<file path="config.mk">
export PLATFORM = asap7
export DESIGN_NAME = multiplier_shift_add
export DESIGN_NICKNAME = d
export VERILOG_FILES = /design/src/rtl/multiplier_package.sv /design/src/rtl/multiplier_shift_add_control.sv /design/src/rtl/multiplier_shift_add.sv
export SDC_FILE = /design/constraint.sdc
export NUM_CORES = 1
export LEC_CHECK = 0
export ABC_CLOCK_PERIOD_IN_PS = 290
export BUFFER_PORTS_ARGS = -buffer_cell BUFx4_ASAP7_75t_R
export CORE_ASPECT_RATIO = 0.75
export CORE_MARGIN = 1
export CORE_UTILIZATION = 45
export CORNER = TC
export CTS_CLUSTER_SIZE = 24
export DETAILED_ROUTE_END_ITERATION = 6
export GPL_TIMING_DRIVEN = 1
export PLACE_DENSITY = 0.74
export SETUP_SLACK_MARGIN = 30.0
export SLEW_MARGIN = 25
export SYNTH_ARGS = -nofsm -noshare
export SYNTH_HDL_FRONTEND = slang
export SYNTH_SLANG_ARGS = --single-unit
export TNS_END_PERCENT = 20
</file>
<file path="constraint.sdc">
# times in ps, capacitances in fF
create_clock -name clock -period 290 [get_ports clock]
set_input_delay 14.5 -clock clock [delete_from_list [all_inputs] [get_ports clock]]
set_output_delay 14.5 -clock clock [all_outputs]
set_load 5 [all_outputs]
</file>
<file path="src/rtl/multiplier_package.sv">
// Shared types and helpers for the shift-and-add multiplier.
package multiplier_package;

    // Sequencer states: load in IDLE, then WIDTH ADD/SHIFT pairs, then FIX.
    typedef enum logic [1:0] {
        IDLE  = 2'd0,
        ADD   = 2'd1,
        SHIFT = 2'd2,
        FIX   = 2'd3
    } state_t;

    // The counter has to hold the value WIDTH itself, so it needs clog2(WIDTH+1) bits.
    function automatic int counter_width(input int width);
        return $clog2(width + 1);
    endfunction

endpackage

</file>
<file path="src/rtl/multiplier_shift_add_control.sv">
// Sequencer for the shift-and-add multiplier: FSM, datapath strobes, busy/done handshake.
module multiplier_shift_add_control
    import multiplier_package::*;
(
    input  logic clock,
    input  logic reset,
    input  logic start,
    input  logic counter_zero,
    input  logic multiplier_lsb,
    output logic load,
    output logic add,
    output logic count,
    output logic shift,
    output logic fix,
    output logic busy,
    output logic done
);

    state_t state;
    state_t next_state;

    // State register.
    always_ff @(posedge clock or posedge reset) begin
        // NOTE: registered state always uses non-blocking assignments so every flop samples pre-edge values.
        if (reset) begin
            state <= IDLE;
        end else begin
            state <= next_state;
        end
    end

    // Next-state logic and one-cycle strobes to the datapath.
    always_comb begin
        // NOTE: every output gets a default first so no path can leave a latch behind.
        next_state = state;
        load       = 1'b0;
        add        = 1'b0;
        count      = 1'b0;
        shift      = 1'b0;
        fix        = 1'b0;
        case (state)
            IDLE: begin
                if (start) begin
                    load       = 1'b1;
                    next_state = ADD;
                end
            end
            ADD: begin
                add        = multiplier_lsb;
                count      = 1'b1;
                next_state = SHIFT;
            end
            SHIFT: begin
                shift      = 1'b1;
                next_state = counter_zero ? FIX : ADD;
            end
            FIX: begin
                fix        = 1'b1;
                next_state = IDLE;
            end
            default: next_state = IDLE;
        endcase
    end

    // Registered handshake: busy follows the upcoming state, done pulses as FIX retires.
    always_ff @(posedge clock or posedge reset) begin
        if (reset) begin
            busy <= 1'b0;
            done <= 1'b0;
        end else begin
            busy <= (next_state != IDLE);
            done <= (state == FIX);
        end
    end

endmodule

</file>
<file path="src/rtl/multiplier_shift_add.sv">
// Sequential shift-and-add multiplier, unsigned or two's-complement, 2*WIDTH-bit product.
module multiplier_shift_add
    import multiplier_package::*;
#(
    parameter int WIDTH = 8
) (
    input  logic                 clock,
    input  logic                 reset,
    input  logic                 start,
    input  logic                 signed_mode,
    input  logic [WIDTH-1:0]     operand_a,
    input  logic [WIDTH-1:0]     operand_b,
    output logic                 busy,
    output logic                 done,
    output logic [2*WIDTH-1:0]   product
);

    localparam int              COUNTER_BITS = counter_width(WIDTH);
    localparam logic [COUNTER_BITS-1:0] COUNT_INIT = COUNTER_BITS'(WIDTH);

    logic                    load;
    logic                    add;
    logic                    count;
    logic                    shift;
    logic                    fix;
    logic                    counter_zero;

    logic [WIDTH-1:0]        multiplicand;
    logic [WIDTH-1:0]        multiplier;
    logic [WIDTH-1:0]        accumulator;
    logic                    carry;
    logic                    negate_flag;
    logic [COUNTER_BITS-1:0] counter;

    logic [WIDTH-1:0]        magnitude_a;
    logic [WIDTH-1:0]        magnitude_b;
    logic [WIDTH:0]          sum;
    logic [2*WIDTH-1:0]      raw_product;

    // -2^(WIDTH-1) negates to itself, which read unsigned is exactly its magnitude.
    assign magnitude_a  = (signed_mode && operand_a[WIDTH-1]) ? -operand_a : operand_a;
    assign magnitude_b  = (signed_mode && operand_b[WIDTH-1]) ? -operand_b : operand_b;
    assign sum          = {1'b0, accumulator} + {1'b0, multiplicand};
    assign raw_product  = {accumulator, multiplier};
    assign counter_zero = (counter == '0);

    multiplier_shift_add_control control (
        .clock          (clock),
        .reset          (reset),
        .start          (start),
        .counter_zero   (counter_zero),
        .multiplier_lsb (multiplier[0]),
        .load           (load),
        .add            (add),
        .count          (count),
        .shift          (shift),
        .fix            (fix),
        .busy           (busy),
        .done           (done)
    );

    // Datapath: operand capture, conditional add, joint right shift, sign fix-up.
    always_ff @(posedge clock or posedge reset) begin
        // NOTE: these are plain flops, not a memory, so all of them reset; an abort clears product too.
        if (reset) begin
            multiplicand <= '0;
            multiplier   <= '0;
            accumulator  <= '0;
            carry        <= 1'b0;
            negate_flag  <= 1'b0;
            counter      <= '0;
            product      <= '0;
        end else begin
            if (load) begin
                multiplicand <= magnitude_a;
                multiplier   <= magnitude_b;
                accumulator  <= '0;
                carry        <= 1'b0;
                negate_flag  <= signed_mode & (operand_a[WIDTH-1] ^ operand_b[WIDTH-1]);
                counter      <= COUNT_INIT;
            end
            if (add) begin
                {carry, accumulator} <= sum;
            end
            if (count) begin
                counter <= counter - COUNTER_BITS'(1);
            end
            if (shift) begin
                carry       <= 1'b0;
                accumulator <= {carry, accumulator[WIDTH-1:1]};
                multiplier  <= {accumulator[0], multiplier[WIDTH-1:1]};
            end
            if (fix) begin
                product <= negate_flag ? -raw_product : raw_product;
            end
        end
    end

endmodule

</file>
==> flow_metrics.py, run 1 <==
metrics = {
    "outcome": {
        "status": "finished, final reports clean",
    },
    "synth": {
        "syn_area_per_cell_sq_um": 0.146,
        "synth_cell_types": 42,
        "yosys.area_share.adder_pct": 1.76,
        "synthSimpleGateAreaFrac_pct": 17.6,
        "yosysTopAreaCellShare_pct": 38.9,
        "synth_top_flop_cell": "DFFASRHQNx1",
        "yosys-top-cells-area": "DFFASRHQNx1 39%, XOR2x2 7.2%, AO21x1 6.3%",
        "ys_async_sr_fraction_pct": 100,
        "synth_most_common_cell": "DFFASRHQNx1",
        "yosys_warnings": 1,
        "synth_compound_area_share_pct": 21.3,
        "synth_comb_area_leader": "compound AO/OA/AOI/OAI gates",
        "synthXorXnorAreaFrac_pct": 12.9,
        "ys_ff_latch": 50,
        "synth_commonest_cells": "50 x DFFASRHQNx1, 35 x AO21x1, 32 x INVx1, 26 x NOR2x1, 22 x XOR2x2",
        "yosysTopAreaCell": "DFFASRHQNx1",
        "syn_inst": 333,
        "syn_area_sq_um": 48.8,
        "yosysSeqAreaShare_pct": 38.9,
    },
    "floorplan": {
        "start_util_pct": 45.7,
        "row_count": 33,
        "chipWidth_um": 14.0,
        "core-area_sq_um": 107,
        "chipHeight_um": 11.0,
        "pin_count": 38,
        "fp.dieArea_sq_um": 154,
    },
    "placement": {
        "place_ws_ps": 8.68,
        "dp_hpwl_um": 636,
        "io_buffer_count": 37,
        "gp_congestion": 0.567,
    },
    "timing": {
        "tightest_slew_ps": 213,
        "rsz0062_at_grt": "yes",
        "final.min_clock_period_ps": 271,
        "setup_slack_ps": 18.8,
        "setup_viol": 0,
        "hold_viol_final": 0,
        "slew_headroom_pct": 33.3,
        "max_freq_mhz": 3690,
        "fin_skew_ps": 3.71,
        "period_share_pct": 93.5,
        "slew_violations": 0,
    },
    "clocking": {
        "numCtsBuffers": 5,
        "clk_pin_slew_ps": 30,
        "insertion_delay_ps": 60,
        "h-tree-depth": 2,
        "cts_tree": "done",
        "clock_path_buffers": 2,
        "clock-root-buffer": "BUFx4",
        "cts.sinks": 50,
    },
    "setup_path": {
        "required_ps": 331,
        "worstSetupPathDepth": 7,
        "worstSetupEndpointType": "flop",
        "max_stage_delay_ps": 74,
        "rr_worst_depth": 7,
        "slowest_stage": "DFFASRHQNx1",
        "r2r_start": "accumulator[0]",
        "critPathTopFamily": "adder cells",
        "worst-setup-path-type": "flop to flop",
        "start_kind": "flop",
        "critical_path_buf_inv_count": 0,
        "crit_fanout": 2,
        "crit_chain": "NOR2x2 > FAx1 > MAJx2 > OA221x2 > OA31x2 > MAJx2 > OAI22x1",
        "worstPathArrival_ps": 312,
        "endpoint": "carry",
        "crit_top_cell": "MAJx2",
        "r2r-end": "carry",
        "crit_start": "accumulator[0]",
        "r2r_slack_ps": 19,
    },
    "grt": {
        "globalRouteOverflowTotal": 0,
        "grt_first_pass_wirelength_mm": 1.41,
        "grt_max_degree": 51,
        "grt.total_usage_pct": 6.88,
        "grt_pass1_vias": 3030,
    },
    "job": {
        "drv_cap": 0,
    },
    "detailed_routing": {
        "wl_per_cell_um": 1.63,
        "drc_errors": 0,
        "wl_um": 833,
        "drtIter0Drc": 50,
        "dr.pass1.iters": 4,
        "postRouteAntennaNets": 0,
        "vias": 3321,
        "via_per_inst": 6.50,
    },
    "pwr": {
        "pwr-share-clk_pct": 8.2,
        "p_sw_mw": 0.585,
        "pwr-share-seq_pct": 27.7,
        "leakagePower_nw": 41.3,
        "combinationalPowerShare_pct": 64.1,
        "switching_share_pct": 40.3,
        "intPower_mw": 0.866,
        "powerDensity_nw_per_um2": 24600,
        "ir_worst_vdd_mv": 5.92,
    },
    "final_layout": {
        "final_util_pct": 55.2,
        "layout-drive-gt1-share_pct": 41.3,
        "area_delta_synth_final_pct": 20.8,
        "final_nets": 465,
        "n_antenna_cell": 0,
        "fill_cells": 551,
    },
    "hold_path": {
        "worstHoldPathType": "input port to flop",
        "worstHoldStart": "operand_a[4]",
    },
}
==> worst min-delay path by stage <==
stage / slack, ps / end / cells after the start
final: 2 / multiplicand[4] / 3
after global routing: 0.5 / multiplicand[4] / 3
after CTS: 0.7 / multiplier[2] / 3
after detailed placement: 50 / control.busy / 3
after global placement: 50 / control.busy / 3
after floorplan: 19 / control.busy / 2
==> cell usage in the layout (no fill, tap or decap), types with 5 or more instances in the layout <==
cell | synthesis | layout
TIEHIx1 | 1 | 50
BUFx4 | 0 | 42
AO21x2 | 6 | 6
OR2x2 | 5 | 5
DFFASRHQNx1 | 50 | 50
OAI22x1 | 14 | 14
NOR2x1 | 26 | 25
BUFx2 | 14 | 9
OR3x1 | 7 | 7
AND2x2 | 9 | 9
AO21x1 | 35 | 35
OA211x2 | 5 | 5
XOR2x2 | 22 | 22
XNOR2x2 | 13 | 13
AND3x1 | 17 | 17
OA21x2 | 16 | 16
MAJx2 | 5 | 5
INVx1 | 32 | 30
NAND2x1 | 14 | 14
BUFx3 | 1 | 29
==> per-stage QoR <==
stage	TNS [ps]	power, mW	hold WS, ps	cell area, sq um	cells
floorplan	-0.263	1.18	19.2	51.1	382
global placement	0	1.31	50.1	57.0	490
detailed placement	0	1.32	50.4	57.0	490
CTS	0	1.45	0.661	58.6	508
global route	0	1.50	0.475	58.9	511
finish	0	1.45	2.35	58.9	511
==> repair_timing <==
item	in CTS	in global routing
endpoints found under the hold margin	7	2
pin swaps	2	1
setup buffers	3	1
hold buffers	7	2
gates cloned	0	0
setup endpoints to repair	4	7
gates resized for setup	0	0
==> area by class of cell <==
| class | instances | area, sq um | area share, % |
|---|---|---|---|
| repair buffers | 77 | 7.26 | 12.3 |
| multi-input cells | 227 | 26.2 | 44.5 |
| tie cells | 50 | 2.19 | 3.71 |
| inverters | 33 | 1.49 | 2.52 |
| flip-flops and latches | 50 | 19.0 | 32.2 |
| well taps | 66 | 1.92 | 3.27 |
| clock buffers | 6 | 0.685 | 1.16 |
| clock inverters | 2 | 0.204 | 0.346 |
==> power groups by stage <==
| stage | clock [mW] | sequential (mW) | combinational [mW] |
|---|---|---|---|
| after global routing | 0.126 | 0.409 | 0.970 |
| after detailed placement | 0 | 0.413 | 0.909 |
| after CTS | 0.120 | 0.406 | 0.924 |
| final | 0.118 | 0.402 | 0.930 |
| after global placement | 0 | 0.410 | 0.902 |
| after floorplan | 0 | 0.408 | 0.777 |
==> kinds of logic after synthesis <==
kind of cell,Yosys count
adders and majority gates,6
DFF,50
buffers and inverters,55
and+or+nand+nor,91
AOI/OAI and AO/OA,91
other,1
xor gates and xnor gates,39
==> worst min-delay path: stages <==
cell	delay, ps
BUFx4	20
XOR2x2	26
OA21x2	22
==> registers in the layout, summed over array words and instances, names as in the netlist <==
| name | count |
|---|---|
| counter | 4 |
| control.busy | 1 |
| control.state | 2 |
| product | 16 |
| multiplicand | 8 |
| multiplier | 8 |
| negate_flag | 1 |
| carry | 1 |
| control.done | 1 |
| accumulator | 8 |
==> routing by layer <==
metal	GRT usage (%)	wire, um	vias to the layer above
M1	-	-	1290
M2	18.0	363	1827
M3	12.0	359	184
M4	2.51	95	20
M5	1.41	15	0
M6	0	0	0
M7	0	0	-
Note: power is estimated with default switching activity, not from simulation.
==> inputs of run 2 (changes only) <==
CORE_UTILIZATION = 54   (was 45)
PLACE_DENSITY = 0.84   (was 0.74)
==> flow_metrics.py, run 2 (synthesis gave the netlist of run 1 again) <==
metrics = {
    "outcome": {
        "status": "finished, final reports clean",
    },
    "setup_path": {
        "crit_top_cell": "MAJx2",
        "slowest_stage": "DFFASRHQNx1",
        "crit_fanout": 2,
        "worst-setup-path-type": "flop to flop",
        "start_kind": "flop",
        "max_stage_delay_ps": 74,
        "worstSetupEndpointType": "flop",
        "required_ps": 331,
        "worstPathArrival_ps": 319,
        "rr_worst_depth": 7,
        "crit_chain": "NOR2x2 > FAx1 > MAJx2 > OA221x2 > OA31x2 > MAJx2 > OAI22x1",
    },
    "floorplan": {
        "start_util_pct": 55.2,
        "pin_count": 38,
        "row_count": 30,
        "core-area_sq_um": 88.4,
        "chipWidth_um": 13.0,
        "fp.dieArea_sq_um": 133,
        "chipHeight_um": 10.2,
    },
    "final_layout": {
        "area_delta_synth_final_pct": 19.3,
        "layout-drive-gt1-share_pct": 40.5,
        "largest_reg_flops": 16,
        "n_antenna_cell": 0,
        "top_register": "product",
        "final_cell_mix": "50 x DFFASRHQNx1, 50 x TIEHIx1, 42 x BUFx4",
        "final_nets": 459,
        "finalNonFillerCells": 499,
        "postLayoutCellArea_sq_um": 58.2,
    },
    "detailed_routing": {
        "via_per_inst": 6.68,
        "drc_errors": 0,
        "dr.pass1.iters": 4,
        "wl_um": 851,
        "wl_per_cell_um": 1.71,
        "postRouteAntennaNets": 0,
        "drtIter0Drc": 78,
        "vias": 3332,
    },
    "placement": {
        "placedCellCount": 482,
        "dp_hpwl_um": 635,
        "place_area_sq_um": 56.6,
        "gp_congestion": 0.562,
        "io_buffer_count": 37,
    },
    "clocking": {
        "clock_path_buffers": 2,
        "insertion_delay_ps": 60,
        "clk_pin_slew_ps": 30,
        "numCtsBuffers": 5,
        "cts.sinks": 50,
        "clock-root-buffer": "BUFx4",
        "cts_tree": "done",
        "h-tree-depth": 2,
        "cts.repair.resized": 0,
    },
    "hold_path": {
        "worstHoldPathType": "input port to flop",
        "whs_path_depth": 3,
    },
    "pwr": {
        "powerDensity_nw_per_um2": 24800,
        "combinationalPowerShare_pct": 62.4,
        "pwr-share-clk_pct": 8.3,
        "leakagePower_nw": 40.6,
        "p_sw_mw": 0.584,
        "switching_share_pct": 40.5,
        "total_power_mw": 1.44,
        "ir_worst_vdd_mv": 9.62,
        "pwr-share-seq_pct": 29.2,
        "intPower_mw": 0.858,
    },
    "timing": {
        "tightest_slew_ps": 233,
        "slew_violations": 0,
        "slew_headroom_pct": 27.1,
        "period_share_pct": 95.8,
        "setup_viol": 0,
        "rsz0062_at_grt": "yes",
        "fin_skew_ps": 3.76,
        "final.min_clock_period_ps": 278,
        "hold_viol_final": 0,
        "finalSetupTns_ps": 0,
        "max_freq_mhz": 3600,
    },
    "grt": {
        "grt_max_degree": 51,
        "grt.total_usage_pct": 8.30,
        "grt_pass1_vias": 3143,
        "globalRouteOverflowTotal": 0,
        "grt_first_pass_wirelength_mm": 1.42,
    },
    "job": {
        "drv_cap": 0,
    },
}
[run 2: changes by cell type in the layout (fill, tap and decap cells not counted)]
cell / change
BUFx10: +1
BUFx2: -2
BUFx3: -3
BUFx6f: -1
BUFx8: -1
INVx4: +1
INVx5: -1
[run 2: layer usage]
layer / up-vias / wire [um] / global-route usage, %
M1: 1277 / - / -
M7: - / 0 / 0
M3: 182 / 415 / 16.4
M2: 1852 / 333 / 19.6
M4: 19 / 84 / 2.58
M5: 2 / 17 / 1.85
M6: 0 / 0 / 0
[run 2: critical path: cells and delay by family, from the launching register on]
family	cells	cell delay, ps
flops	1	74
compound gates	3	75
fa+ha+maj	3	92
simple gates	1	17
[run 2: worst paths after layout]
| check | to | slack [ps] | startpoint |
|---|---|---|---|
| min in group asynchronous | product[0] | 4 | reset |
| max reg2reg | carry | 12 | accumulator[0] |
| min | multiplier[3] | 2 | operand_b[3] |
| max in group asynchronous | control.busy | 233 | reset |
| max | carry | 12 | accumulator[0] |
| min reg2reg | carry | 58 | carry |
[run 2: what timing repair did]
item | in CTS | in global routing
pin swaps | 2 | 1
endpoints found under the setup margin | 7 | 8
hold buffers | 5 | 2
setup buffers | 1 | 1
hold endpoints to repair | 5 | 2
[run 2: per-stage QoR]
| step | utilization, % | hold WS [ps] | worst slack (ps) |
|---|---|---|---|
| after floorplan | - | 19.2 | -0.263 |
| after global placement | 64.1 | 50.1 | 9.98 |
| after detailed placement | 64.1 | 51.1 | 7.38 |
| after CTS | 65.6 | 0.226 | 10.7 |
| after global routing | 65.9 | 0.0963 | 4.33 |
| final | 65.9 | 1.87 | 12.3 |
[run 2: power groups by stage]
stage               clock network, mW  registers [mW]  logic, mW
global route                    0.127           0.429      0.938
detailed placement                  0           0.428      0.890
finish                          0.120           0.422      0.900
floorplan                           0           0.408      0.777
global placement                    0           0.425      0.880
CTS                             0.120           0.422      0.897
[run 2: cell type report]
| class | instances | area (sq um) |
|---|---|---|
| flip-flops and latches | 50 | 19.0 |
| clock inverters | 2 | 0.190 |
| well taps | 60 | 1.75 |
| multi-input cells | 227 | 26.2 |
| fillers | 441 | 30.2 |
| inverters | 33 | 1.49 |
| clock buffers | 6 | 0.714 |
| repair buffers | 71 | 6.71 |
| tie cells | 50 | 2.19 |
==> inputs of run 3 (changes only) <==
HOLD_SLACK_MARGIN = 2.0   (was unset)
==> flow_metrics.py, run 3 (synthesis gave the netlist of run 1 again) <==
metrics = {
    "outcome": {
        "status": "finished, final reports clean",
    },
    "placement": {
        "place_area_sq_um": 56.6,
        "gp_congestion": 0.562,
        "place_ws_ps": 7.38,
        "dp_hpwl_um": 635,
        "io_buffer_count": 37,
    },
    "clocking": {
        "clock-root-buffer": "BUFx4",
        "clk_pin_slew_ps": 30,
        "insertion_delay_ps": 59,
        "cts_tree": "done",
        "cts.sinks": 50,
        "numCtsBuffers": 5,
        "clock_path_buffers": 2,
        "h-tree-depth": 2,
        "cts.repair.resized": 0,
    },
    "setup_path": {
        "worstPathArrival_ps": 319,
        "slowest_stage": "DFFASRHQNx1",
        "r2r_slack_ps": 12,
        "crit_fanout": 2,
        "required_ps": 331,
        "worstSetupEndpointType": "flop",
        "max_stage_delay_ps": 74,
        "critical_path_buf_inv_count": 0,
        "crit_top_cell": "MAJx2",
        "critPathTopFamily": "adder cells",
        "crit_chain": "NOR2x2 > FAx1 > MAJx2 > OA221x2 > OA31x2 > MAJx2 > OAI22x1",
        "worst-setup-path-type": "flop to flop",
        "start_kind": "flop",
    },
    "grt": {
        "grt_pass1_vias": 3160,
        "globalRouteOverflowTotal": 0,
        "grt_max_degree": 51,
        "grt_first_pass_wirelength_mm": 1.43,
        "grt.total_usage_pct": 8.33,
    },
    "final_layout": {
        "final_cell_mix": "50 x DFFASRHQNx1, 50 x TIEHIx1, 42 x BUFx4",
        "layout-drive-gt1-share_pct": 41.1,
        "area_delta_synth_final_pct": 19.9,
        "top_register": "product",
        "largest_reg_flops": 16,
        "n_antenna_cell": 0,
        "postLayoutCellArea_sq_um": 58.5,
        "final_nets": 463,
    },
    "detailed_routing": {
        "wl_m3_um": 418,
        "drtIter0Drc": 92,
        "drc_errors": 0,
        "wl_um": 856,
        "wl_m2_um": 333,
        "vias": 3349,
        "wl_per_cell_um": 1.70,
        "postRouteAntennaNets": 0,
        "dr.pass1.iters": 4,
        "wl_m4_um": 88,
        "via_per_inst": 6.66,
    },
    "floorplan": {
        "start_util_pct": 55.2,
        "core-area_sq_um": 88.4,
        "pin_count": 38,
        "chipHeight_um": 10.2,
        "chipWidth_um": 13.0,
        "row_count": 30,
        "fp.dieArea_sq_um": 133,
    },
    "timing": {
        "max_freq_mhz": 3600,
        "tightest_slew_ps": 232,
        "timing.hold.ws_ps": 3.47,
        "final.min_clock_period_ps": 278,
        "slew_violations": 0,
        "fin_skew_ps": 3.72,
        "hold_viol_final": 0,
        "slew_headroom_pct": 27.4,
        "period_share_pct": 95.7,
        "setup_slack_ps": 12.5,
        "setup_viol": 0,
        "rsz0062_at_grt": "yes",
    },
    "job": {
        "drv_cap": 0,
    },
    "pwr": {
        "ir_worst_vdd_mv": 9.62,
        "leakagePower_nw": 40.9,
        "total_power_mw": 1.44,
        "powerDensity_nw_per_um2": 24700,
    },
    "hold_path": {
        "worstHoldPathType": "input port to flop",
    },
}
## run 3: metal layers
layer	GRT usage, %	part of all wire [%]	vias to the layer above
M1	-	-	1285
M2	19.7	39	1843
M3	16.6	49	200
M4	2.49	10	19
M5	1.85	1.8	2
M6	0	0	0
M7	0	0	-
## run 3: tightest hold or removal path, stage by stage
cell and delay (ps):
BUFx4 20, XOR2x2 26, OA21x2 22
## run 3: final cells by class
type / count / area (sq um)
Fill cell: 437 / 29.9
Multi-Input combinational cell: 227 / 26.2
Sequential cell: 50 / 19.0
Timing Repair Buffer: 75 / 7.00
Tie cell: 50 / 2.19
Tap cell: 60 / 1.75
Inverter: 33 / 1.49
Clock buffer: 6 / 0.714
Clock inverter: 2 / 0.190
## run 3: timing repair
action	4_1_cts	5_1_grt
endpoints found under the setup margin	7	8
setup buffers	1	1
pin swaps	2	1
hold buffers	8	3
hold endpoints to repair	8	3
## run 3: worst paths after layout
kind / startpoint / endpoint / depth (start not counted)
hold reg to reg: carry / carry / 1
max in group asynchronous: reset / control.busy / 2
min in group asynchronous: reset / product[0] / 2
setup reg to reg: accumulator[0] / carry / 7
hold / removal: operand_a[4] / multiplicand[4] / 3
setup / recovery: accumulator[0] / carry / 7
## run 3: stage by stage
| stage | TNS [ps] | utilization (%) | instances |
|---|---|---|---|
| 2_1_floorplan | -0.263 | - | 382 |
| 3_3_place_gp | 0 | 64.1 | 482 |
| 3_5_place_dp | 0 | 64.1 | 482 |
| 4_1_cts | 0 | 65.9 | 499 |
| 5_1_grt | 0 | 66.2 | 503 |
| 6_report | 0 | 66.2 | 503 |
## run 3: report_power, final
part           switching [mW]  internal, mW
registers               0.103         0.319
clock network          0.0697        0.0498
logic                   0.411         0.490
